### src/rtl/cpu_halt_ctrl_if.sv
// cpu_halt_ctrl_if: DMA request, CPU halt and NMI signal bundle between the requester side and the controller.
interface cpu_halt_ctrl_if;
    logic       dma_req;
    logic [3:0] dma_len;
    logic       RW;
    logic       nmi_evt;
    logic       nmi_en;
    logic       nmi_clr;
    logic       RDY;
    logic       dma_gnt;
    logic       nmi;
    logic       nmi_st;
    logic       halt_err;
    modport master (output dma_req, dma_len, RW, nmi_evt, nmi_en, nmi_clr,
                    input  RDY, dma_gnt, nmi, nmi_st, halt_err);
    modport slave  (input  dma_req, dma_len, RW, nmi_evt, nmi_en, nmi_clr,
                    output RDY, dma_gnt, nmi, nmi_st, halt_err);
endinterface

### src/rtl/cpu_halt_ctrl.sv
// cpu_halt_ctrl: halts the CPU on a read cycle to hand the bus to a DMA burst, with a halt watchdog
// and an independent NMI edge detector / two-cycle pulse generator. All outputs are registered.
module cpu_halt_ctrl #(
    parameter int WDOG_MAX = 7
) (
    input logic           phi2,
    input logic           rst,
    cpu_halt_ctrl_if.slave bus
);
    localparam int WW = (WDOG_MAX < 1) ? 1 : $clog2(WDOG_MAX + 1);
    localparam logic [WW-1:0] WD_SAT = WDOG_MAX[WW-1:0];
    typedef enum logic [1:0] {IDLE, HALT, GRANT, REL} state_t;
    state_t        r_state, w_next;
    logic [3:0]    r_cnt, w_cnt;
    logic [WW-1:0] r_wd, w_wd;
    logic          r_rdy, r_gnt, r_err;
    logic          r_evt, r_nmi, r_st;
    logic [1:0]    r_pcnt, w_pcnt;
    logic          w_rise, w_fire;
    always_comb begin
        w_next = r_state;
        w_cnt  = r_cnt;
        w_wd   = r_wd;
        case (r_state)
            IDLE:
                if (bus.dma_req) begin
                    w_next = HALT;
                    w_cnt  = bus.dma_len;
                    w_wd   = '0;
                end
            HALT:
                if (!bus.dma_req) w_next = IDLE;
                else if (bus.RW) w_next = GRANT;
                else if (r_wd != WD_SAT) w_wd = r_wd + 1'b1;
            GRANT:
                if (r_cnt == 4'd0) w_next = REL;
                else w_cnt = r_cnt - 4'd1;
            REL:     w_next = IDLE;
            default: w_next = IDLE;
        endcase
    end
    // A new NMI pulse only starts once the previous one has fully drained.
    assign w_rise = bus.nmi_evt & ~r_evt;
    assign w_fire = w_rise & bus.nmi_en & (r_pcnt == 2'd0);
    assign w_pcnt = w_fire ? 2'd2 : (r_pcnt != 2'd0) ? r_pcnt - 2'd1 : 2'd0;
    always_ff @(posedge phi2 or negedge rst) begin
        if (!rst) begin
            r_state <= IDLE;
            r_cnt   <= '0;
            r_wd    <= '0;
            r_rdy   <= 1'b1;
            r_gnt   <= 1'b0;
            r_err   <= 1'b0;
            r_evt   <= 1'b0;
            r_pcnt  <= '0;
            r_nmi   <= 1'b0;
            r_st    <= 1'b0;
        end else begin
            r_state <= w_next;
            r_cnt   <= w_cnt;
            r_wd    <= w_wd;
            r_rdy   <= (w_next == IDLE) || (w_next == REL);
            r_gnt   <= (w_next == GRANT);
            r_err   <= r_err | ((r_state == HALT) && (w_wd == WD_SAT));
            r_evt   <= bus.nmi_evt;
            r_pcnt  <= w_pcnt;
            r_nmi   <= (w_pcnt != 2'd0);
            r_st    <= w_rise | (r_st & ~bus.nmi_clr);
        end
    end
    assign bus.RDY      = r_rdy;
    assign bus.dma_gnt  = r_gnt;
    assign bus.nmi      = r_nmi;
    assign bus.nmi_st   = r_st;
    assign bus.halt_err = r_err;
endmodule

### src/flat_wrapper.sv
// flat-port wrapper written by rule: the top's interface ports become plain ports
module cpu_halt_ctrl_flat 
#(
    parameter int WDOG_MAX = 7
)
  (phi2, rst, bus_dma_req, bus_dma_len, bus_RW, bus_nmi_evt, bus_nmi_en, bus_nmi_clr, bus_RDY, bus_dma_gnt, bus_nmi, bus_nmi_st, bus_halt_err);
  cpu_halt_ctrl_if bus_i ();
  input logic phi2;
  input logic rst;
  input wire logic [$bits(bus_i.dma_req)-1:0] bus_dma_req;
  input wire logic [$bits(bus_i.dma_len)-1:0] bus_dma_len;
  input wire logic [$bits(bus_i.RW)-1:0] bus_RW;
  input wire logic [$bits(bus_i.nmi_evt)-1:0] bus_nmi_evt;
  input wire logic [$bits(bus_i.nmi_en)-1:0] bus_nmi_en;
  input wire logic [$bits(bus_i.nmi_clr)-1:0] bus_nmi_clr;
  output wire logic [$bits(bus_i.RDY)-1:0] bus_RDY;
  output wire logic [$bits(bus_i.dma_gnt)-1:0] bus_dma_gnt;
  output wire logic [$bits(bus_i.nmi)-1:0] bus_nmi;
  output wire logic [$bits(bus_i.nmi_st)-1:0] bus_nmi_st;
  output wire logic [$bits(bus_i.halt_err)-1:0] bus_halt_err;
  assign bus_i.dma_req = bus_dma_req;
  assign bus_i.dma_len = bus_dma_len;
  assign bus_i.RW = bus_RW;
  assign bus_i.nmi_evt = bus_nmi_evt;
  assign bus_i.nmi_en = bus_nmi_en;
  assign bus_i.nmi_clr = bus_nmi_clr;
  assign bus_RDY = bus_i.RDY;
  assign bus_dma_gnt = bus_i.dma_gnt;
  assign bus_nmi = bus_i.nmi;
  assign bus_nmi_st = bus_i.nmi_st;
  assign bus_halt_err = bus_i.halt_err;
  cpu_halt_ctrl #(.WDOG_MAX(WDOG_MAX)) u_core (.phi2(phi2), .rst(rst), .bus(bus_i));
endmodule
### config.mk
export PLATFORM = asap7
export DESIGN_NAME = cpu_halt_ctrl_flat
export DESIGN_NICKNAME = d
export VERILOG_FILES = /design/src/rtl/cpu_halt_ctrl_if.sv /design/src/rtl/cpu_halt_ctrl.sv /design/src/flat_wrapper.sv
export SDC_FILE = /design/constraint.sdc
export NUM_CORES = 1
export LEC_CHECK = 0
export BUFFER_PORTS_ARGS = -buffer_cell BUFx4_ASAP7_75t_R
export CORE_MARGIN = 1
export CORE_UTILIZATION = 50
export CORNER = WC
export CTS_CLUSTER_SIZE = 30
export DETAILED_ROUTE_END_ITERATION = 10
export PLACE_DENSITY = 0.76
export SLEW_MARGIN = 20
export SYNTH_ARGS = -nofsm -noshare
export SYNTH_HDL_FRONTEND = slang
export SYNTH_SLANG_ARGS = --single-unit
### constraint.sdc
# times in ps, capacitances in fF
create_clock -name phi2 -period 335 [get_ports phi2]
set_clock_uncertainty 15 [all_clocks]
set_input_delay 0 -clock phi2 [delete_from_list [all_inputs] [get_ports phi2]]
set_output_delay 0 -clock phi2 [all_outputs]
set_load 3 [all_outputs]
==> metrics.txt, run 1 <==
largest net degree at the start of global routing=18; reg-to-reg startpoint=u_core.r_state[0]; CTS tree=built; Sequential Power Share=0.397; Worst VDD drop=4200 uV; clock sink total=17; FF-to-FF setup slack=0.9 ps; share of cells above drive strength 1=0.424; fraction of registers with async set/reset=1.00; Die ar.=51.5 sq um; final hold viol count=0; Max-cap violations=0; final setup vio count=0; syn_area_per_cell=0.151 sq um; # DRC=0; Die H=7.18 um; area grow syn2layout=40.2%; Core ar.=24.9 sq um; critical path arrival=383 ps; Seq/Total Area, Yosys=0.481; Initial Util=0.537; Comb power frac=0.459; final HPWL from detailed placement=178 um; P_int=0.100 mW; biggest cell delay along the critical path=127 ps; fill count=123; ratio of final minimum period to clock period=0.997; Cell Pwr Density=8440 nW/um^2; synth warn=1; Net Sw Frac=0.367; Critical-path top delay cell=DFFASRHQNx1; R2R Path End=u_core.r_cnt[2]; # IOs=16; Max Clock Freq=2990 MHz; Via density=5.41; CP Buf/Inv Count=2; status=complete, no violations; Pleak=175 nW; RSZ-0062 raised after global routing=yes; M3 wire len=123 um; placed cell areas=16.9 sq um; Setup crit end kind=flop; PortBufs=15; top cell family by delay on the critical path=flip-flops; clock network fraction of design power=0.145; Distinct cells, synth=27; Vias=1011; worst reg2reg path depth=5; crit path time final=334 ps; WP data required=384 ps; GPL Wtd Cong=0.502; Clock Latency Late Sink=63 ps; Total Routed Length=244 um; M2 WL=89 um; post-route ant nets=0; drt pass-1 iters=4; first-pass GRT wire length=417 um; Post-Synthesis Cells=89; max-slew violations=0; Tot GR Track Use=0.0634; most frequent cells in the layout=BUFx2 (31), DFFASRHQNx1 (17), TIEHIx1 (17); total gr overflow=0; CTS buffer count=3; maximum fanout along the worst path=5; vias in the first global route=998; root buf cell=BUFx2; setup tns final=0 ps; clk slew on worst S/H paths=43 ps; DRT iter0 DRCs=23; Pwr Total=0.159 mW; Die Wd=7.18 um; ys flop type=DFFASRHQNx1; H-tree levels=1; commonest non-fill, non-tap cell in the layout=BUFx2; Sw Pwr=0.0582 mW; flops & latches, synth=17; M4 WL=20 um; Cell Area, Synth=13.4 sq um; Worst-Margin Slew=114 ps; Crit Path Class=flop to flop; ANT cells=0; crit start category=flop; FF/Latch Area=6.44 sq um; Hold Crit Class=primary input to async pin; Slew HR=0.645; fin util=0.753; multi-input logic area=5.66 sq um; fin area=18.8 sq um; row count=18; mean routed wirelength per cell=1.30 um; Longest Clk Path Bufs=2; crit path cell chain=INVx2 > BUFx3 > OR4x1 > OA21x2 > OA22x2; Final nets=163
-- cells by family (layout without fill, tap and decap cells) --
| family | Yosys count | after routing | share of synthesized area |
|---|---|---|---|
| AND/OR/NAND/NOR | 28 | 28 | 0.219 |
| AO/OA/AOI/OAI | 23 | 23 | 0.203 |
| buffers and inverters | 20 | 66 | 0.0936 |
| flip-flops | 17 | 17 | 0.481 |
| other | 1 | 17 | 0.00326 |
-- cell type report --
cell class,count,share of cell area
multi-input combinational,51,0.301
timing repair buffer,45,0.203
tie,17,0.0396
sequential,17,0.343
tap,36,0.0559
inverter,17,0.0411
clock buffer,4,0.0155
-- flip-flops by register name, summed over array words and instances (netlist names) --
name                 count
u_core.r_cnt             4
u_core.r_wd              3
u_core.r_pcnt            2
u_core.r_state           2
u_core.bus.RDY           1
u_core.bus.dma_gnt       1
u_core.bus.halt_err      1
u_core.bus.nmi           1
u_core.bus.nmi_st        1
u_core.r_evt             1
-- metal layers --
| metal | vias to the layer above | part of all wire | track usage |
|---|---|---|---|
| M1 | 402 | - | - |
| M2 | 552 | 0.36 | 0.139 |
| M3 | 46 | 0.50 | 0.124 |
| M4 | 11 | 0.082 | 0.0221 |
| M5 | 0 | 0.041 | 0.0276 |
| M6 | 0 | 0 | 0 |
| M7 | - | 0 | 0 |
-- through the flow --
step                hold WS (ps)  std cells  setup WS, ps
finish                      2.57        187         0.911
global route                1.74        187         -3.92
CTS                         1.35        183          1.66
detailed placement         0.118        161          4.38
global placement          -0.125        161          11.3
floorplan                  -57.8        105          4.78
-- Yosys cell counts (2+ instances only) --
cell,instances,area share
AO21x1,5,0.033
INVx2,2,0.0087
INVx1,15,0.049
OAI21x1,2,0.017
OR4x1,4,0.030
AOI21x1,4,0.035
NAND2x1,9,0.059
OA21x2,5,0.038
AND2x4,2,0.022
OR3x1,2,0.013
AOI211x1,2,0.026
DFFASRHQNx1,17,0.48
AO32x1,2,0.017
AND3x1,5,0.033
-- power by group through the flow --
stage / Sequential (mW) / Combinational, mW / Clock, mW
2_1_floorplan: 0.0652 / 0.0487 / 0
3_3_place_gp: 0.0638 / 0.0647 / 0
3_5_place_dp: 0.0640 / 0.0657 / 0
4_1_cts: 0.0628 / 0.0687 / 0.0234
5_1_grt: 0.0635 / 0.0757 / 0.0252
6_report: 0.0629 / 0.0727 / 0.0230
-- what timing repair did --
item,in CTS,in global routing
endpoints found under the setup margin,0,2
endpoints found under the hold margin,31,0
setup buffers,0,4
gates resized for setup,0,2
hold buffers,18,0
-- worst max-delay path by stage --
stage                            startpoint                   to  slack [ps]  cells after the start
final                     u_core.r_state[0]      u_core.r_cnt[2]         0.9                      5
after global routing      u_core.r_state[0]      u_core.r_cnt[2]          -4                      5
after CTS                 u_core.r_state[0]  u_core.bus.halt_err           2                      4
after detailed placement  u_core.r_state[0]      u_core.r_cnt[0]           4                      4
after global placement    u_core.r_state[0]  u_core.bus.halt_err          11                      4
after floorplan             u_core.r_cnt[0]      u_core.r_cnt[0]           5                      4
-- tightest hold or removal path, stage by stage --
cell	delay, ps
BUFx2	19
BUFx2	23
BUFx4	30
BUFx2	62
Power figures use the tool's default switching activity.
==> run 2: changes to the inputs <==
- MAX_ROUTING_LAYER: not set -> M5
==> run 2 against run 1 <==
Maximum frequency about the same; final area increased by 0.39%; global-route usage grew 1.8 points; non-clock buffer count is 1 higher; highest routed layer unchanged; routed wire length fell by 1.6%; worst setup slack got worse by 0.098 ps; flip-flop and latch count stayed put; sequential power about the same; hold slack got worse by 1.8 ps; register-to-register slack hardly changed; die area did not move.
==> metrics.txt, run 2 (same netlist as run 1, synthesis figures left out) <==
M3 wire len=116 um (-5.7%); root buf cell=BUFx2; Top Registers=u_core.r_cnt: 4 flops, u_core.r_wd: 3 flops; DRT iter0 DRCs=36 (+57%); maximum fanout along the worst path=4 (-1); M2 WL=92 um (+3.4%); crit path time final=334 ps (+0.0975 ps); Core ar.=24.9 sq um (unchanged); Slew HR=0.653 (+0.00824); worst reg2reg path depth=5 (unchanged); row count=18 (unchanged); mean routed wirelength per cell=1.28 um (-2.2%); CTS buffer count=3 (unchanged); Sequential Power Share=0.393 (-0.004); Pwr Total=0.160 mW (+0.96%); FF-to-FF setup slack=0.8 ps (about the same); Via density=5.25 (-2.9%); Pleak=176 nW (+0.67%); R2R Path End=u_core.r_cnt[2]; Setup crit end kind=flop; Sw Pwr=0.0590 mW (+1.3%); reg-to-reg startpoint=u_core.r_state[0]; Max-cap violations=0 (unchanged); # DRC=0 (unchanged); area grow syn2layout=40.7%; GPL Wtd Cong=0.554 (+10%); Worst VDD drop=3890 uV (-7.5%); RSZ-0062 raised after global routing=yes; Most flops, register=u_core.r_cnt; total gr overflow=0 (unchanged); status=complete, no violations; max reg flops=4 (unchanged); ratio of final minimum period to clock period=0.998 (about the same); clk slew on worst S/H paths=43 ps (about the same); Cell Pwr Density=8490 nW/um^2 (+0.57%); Die H=7.18 um (unchanged); Worst-Margin Slew=111 ps (-2.64 ps); Total Routed Length=240 um (-1.6%); Final nets=164 (+0.61%); critical path arrival=384 ps (about the same); final setup vio count=0 (unchanged); WP data required=385 ps (about the same); Comb power frac=0.462 (+0.003); Longest Clk Path Bufs=2 (unchanged); worst setup path endpoint=u_core.r_cnt[2]; Max Clock Freq=2990 MHz (about the same); Top Layer Used=M5; PortBufs=15 (unchanged); crit start category=flop; vias in the first global route=981 (-1.7%); final hold viol count=0 (unchanged); H-tree levels=1 (unchanged); Die Wd=7.18 um (unchanged); commonest non-fill, non-tap cell in the layout=BUFx2; Initial Util=0.537 (unchanged); final HPWL from detailed placement=180 um (+0.95%); Vias=987 (-2.4%); clock network fraction of design power=0.145 (about the same); M4 WL=24 um (+20%); placed cell areas=16.9 sq um (unchanged); fin area=18.9 sq um (+0.39%); drt pass-1 iters=2 (-2); first-pass GRT wire length=411 um (-1.4%); Die ar.=51.5 sq um (unchanged); Tot GR Track Use=0.0813 (+0.0179); clock sink total=17 (unchanged); Worst setup startpoint=u_core.r_state[0]; largest net degree at the start of global routing=18 (unchanged); P_int=0.101 mW (+0.76%); Hold Crit Class=primary input to async pin; share of cells above drive strength 1=0.428 (+0.00379); max-slew violations=0 (unchanged); most frequent cells in the layout=BUFx2 (32), DFFASRHQNx1 (17), TIEHIx1 (17); Crit Path Class=flop to flop; Net Sw Frac=0.368 (+0.00124); post-route ant nets=0 (unchanged); ANT cells=0 (unchanged); CTS tree=built; # IOs=16 (unchanged); Clock Latency Late Sink=64 ps (about the same)
run 2: through the flow:
step                 util  setup TNS, ps  hold slack [ps]  worst slack, ps  cells
global route        0.756          -9.93            0.429            -5.38    188
CTS                 0.744              0             1.42             1.35    184
global placement    0.676              0           -0.119             11.4    161
finish              0.756              0            0.807            0.813    188
floorplan               -              0            -57.8             4.78    105
detailed placement  0.676              0           -0.382             2.97    161
run 2: how the worst min path moves through the flow:
stage / slack (ps) / end / cells past startpoint
floorplan: -58 / u_core.bus.RDY / 0
global placement: -0.1 / u_core.r_cnt[2] / 1
detailed placement: -0.4 / u_core.r_cnt[2] / 1
CTS: 1 / u_core.r_cnt[2] / 4
global route: 0.4 / u_core.bus.nmi_st / 5
finish: 0.8 / u_core.r_cnt[2] / 4
run 2: timing repair:
| item | in CTS | in global routing |
|---|---|---|
| gates resized for setup | 1 | 0 |
| hold buffers | 19 | 0 |
| endpoints found under the setup margin | 1 | 2 |
| pin swaps | 0 | 9 |
| endpoints found under the hold margin | 31 | 0 |
| setup buffers | 0 | 4 |
run 2: routing by layer:
| metal | GRT usage | vias to the layer above |
|---|---|---|
| M1 | - | 404 |
| M2 | 0.144 | 511 |
| M3 | 0.124 | 58 |
| M4 | 0.0189 | 14 |
| M5 | 0.0184 | 0 |
| M6 | - | 0 |
| M7 | - | - |
run 2: power groups by stage:
| stage | clock network [mW] | registers (mW) | logic, mW |
|---|---|---|---|
| CTS | 0.0234 | 0.0626 | 0.0700 |
| floorplan | 0 | 0.0652 | 0.0487 |
| finish | 0.0232 | 0.0629 | 0.0740 |
| global route | 0.0249 | 0.0633 | 0.0770 |
| detailed placement | 0 | 0.0638 | 0.0660 |
| global placement | 0 | 0.0638 | 0.0647 |
run 2: critical path: stages (launching register included):
cell	delay (ps)
DFFASRHQNx1	127
INVx2	38
BUFx3	38
OR4x1	50
OA21x2	28
OA22x2	39
run 2: layout make-up:
class | count | area, sq um
clock buffers | 4 | 0.292
fillers | 128 | 6.08
inverters | 17 | 0.773
multi-input cells | 51 | 5.66
flip-flops and latches | 17 | 6.44
well taps | 36 | 1.05
tie cells | 17 | 0.744
repair buffers | 46 | 3.89
==> run 3: changes to the inputs <==
- PLACE_DENSITY: 0.76 -> 0.73
- clock period: 335 -> 310 ps (I/O delays scaled with it)
==> run 3 against run 2 <==
The flow now finishes with violations (hold timing, setup timing); worst setup slack worse by 22 ps; count of clock-buffer cells in the layout down 1; maximum frequency up 0.86%; routed wire length down 1.3%; sequential power up 6.8%; power up 11%; register-to-register slack worse by 22 ps; clock power up 15%; final area up 2.8%; die area unchanged; hold slack worse by 1.8 ps; largest cell class unchanged; largest power group unchanged.
==> metrics.txt, run 3 (same netlist as run 1, synthesis figures left out) <==
Pleak=186 nW (+5.8%); DRT iter0 DRCs=14 (-61%); crit start category=flop; # IOs=16 (unchanged); final hold viol count=1 (+1); Hold Crit Class=primary input to flop; fin area=19.4 sq um (+2.8%); Total Routed Length=237 um (-1.3%); Clock Latency Late Sink=68 ps (+4 ps); largest net degree at the start of global routing=18 (unchanged); CTS tree=built; max-slew violations=0 (unchanged); Vias=1028 (+4.2%); fill count=126 (-1.6%); critical path arrival=353 ps (-31 ps); crit path time final=331 ps (-2.86 ps); Die H=7.18 um (unchanged); Hold Crit Depth=4; area grow syn2layout=44.6%; post-route ant nets=0 (unchanged); Die Wd=7.18 um (unchanged); final setup vio count=7 (+7); row count=18 (unchanged); setup tns final=-111 ps (-111 ps); first-pass GRT wire length=417 um (+1.5%); Worst VDD drop=5690 uV (+46%); maximum fanout along the worst path=6 (+2); commonest non-fill, non-tap cell in the layout=BUFx2; Core ar.=24.9 sq um (unchanged); Setup crit end kind=flop; final HPWL from detailed placement=178 um (-1.3%); hold slack=-0.979 ps (-1.79 ps); mean routed wirelength per cell=1.23 um (-3.8%); final setup margin=-21.3 ps (-22.1 ps); WP data required=332 ps (-53 ps); clock sink total=17 (unchanged); Final nets=169 (+3.0%); R2R Path End=u_core.r_cnt[0]; Top Registers=u_core.r_cnt: 4 flops, u_core.r_wd: 3 flops; drt pass-1 iters=2 (unchanged); ANT cells=0 (unchanged); Worst-Margin Slew=116 ps (+5.35 ps); most frequent cells in the layout=BUFx2 (34), DFFASRHQNx1 (17), TIEHIx1 (17); Longest Clk Path Bufs=2 (unchanged); # DRC=0 (unchanged); vias in the first global route=1005 (+2.4%); Worst Hold Launch=bus_dma_req; reg-to-reg startpoint=u_core.r_state[0]; Die ar.=51.5 sq um (unchanged); Crit Path Class=flop to flop; H-tree levels=1 (unchanged); FF-to-FF setup slack=-21 ps (-22 ps); max reg flops=4 (unchanged); Cell Pwr Density=9190 nW/um^2 (+8.2%); total gr overflow=0 (unchanged); violated checks=hold timing, setup timing; root buf cell=BUFx2; fin util=0.777 (+0.0211); worst reg2reg path depth=4 (-1); GPL Wtd Cong=0.504 (-9.1%); Endpoint, Worst Hold=u_core.r_wd[1]; Max Clock Freq=3020 MHz (+0.86%); CTS buffer count=3 (unchanged); clk slew on worst S/H paths=52 ps (+9 ps); PortBufs=15 (unchanged); Via density=5.33 (+1.5%); Tot GR Track Use=0.0819 (+0.000640); ratio of final minimum period to clock period=1.07 (+0.0712); RSZ-0062 raised after global routing=yes; share of cells above drive strength 1=0.452 (+0.0246); placed cell areas=17.3 sq um (+2.6%); Initial Util=0.537 (unchanged); Most flops, register=u_core.r_cnt; status=finished with violations; Max-cap violations=0 (unchanged); Slew HR=0.636 (-0.0167)
-- run 3: per-stage QoR --
| stage | std cells | power [mW] | setup WS, ps |
|---|---|---|---|
| global route | 193 | 0.186 | -31.7 |
| floorplan | 105 | 0.123 | -17.0 |
| detailed placement | 167 | 0.145 | -25.8 |
| finish | 193 | 0.178 | -21.3 |
| global placement | 167 | 0.144 | -21.7 |
| CTS | 190 | 0.175 | -20.9 |
-- run 3: cell type report --
class | count | area (sq um) | share of cell area
inverter | 17 | 0.773 | 0.0399
tie | 17 | 0.744 | 0.0384
multi-input combinational | 51 | 5.72 | 0.295
clock inverter | 1 | 0.0875 | 0.00451
tap | 36 | 1.05 | 0.0542
clock buffer | 3 | 0.219 | 0.0113
sequential | 17 | 6.44 | 0.333
timing repair buffer | 51 | 4.34 | 0.224
-- run 3: per-layer routing --
metal	part of all wire	wire, um	vias to the layer above	global-route usage
M1	-	-	414	-
M2	0.37	88	539	0.145
M3	0.49	116	61	0.122
M4	0.093	22	14	0.0172
M5	0.042	10	0	0.0251
M6	0	0	0	-
M7	0	0	-	-
-- run 3: how the worst max path moves through the flow --
| stage | start | endpoint | depth (start not counted) |
|---|---|---|---|
| global placement | u_core.r_state[0] | u_core.bus.halt_err | 4 |
| global route | u_core.r_state[1] | u_core.r_cnt[0] | 5 |
| floorplan | u_core.r_state[0] | u_core.r_cnt[0] | 5 |
| CTS | u_core.r_state[0] | u_core.r_cnt[0] | 4 |
| finish | u_core.r_state[0] | u_core.r_cnt[0] | 4 |
| detailed placement | u_core.r_state[0] | u_core.bus.halt_err | 4 |
-- run 3: critical path, cell delays in order, from the launching register on --
cell         delay, ps
DFFASRHQNx1        130
NAND3x2             39
OA31x2              64
AOI211x1            25
AOI211x1            27
-- run 3: repair_timing --
item,4_1_cts,5_1_grt
pin swaps,7,4
resized for setup,3,2
setup buffers,0,3
setup endpoints to repair,8,11
gates cloned,0,0
endpoints found under the hold margin,33,0
hold buffers,19,0
-- run 3: power breakdown --
| group | internal, mW | switching, mW | total, mW |
|---|---|---|---|
| combinational | 0.0435 | 0.0407 | 0.0843 |
| sequential | 0.0591 | 0.00806 | 0.0672 |
| clock | 0.00914 | 0.0174 | 0.0266 |
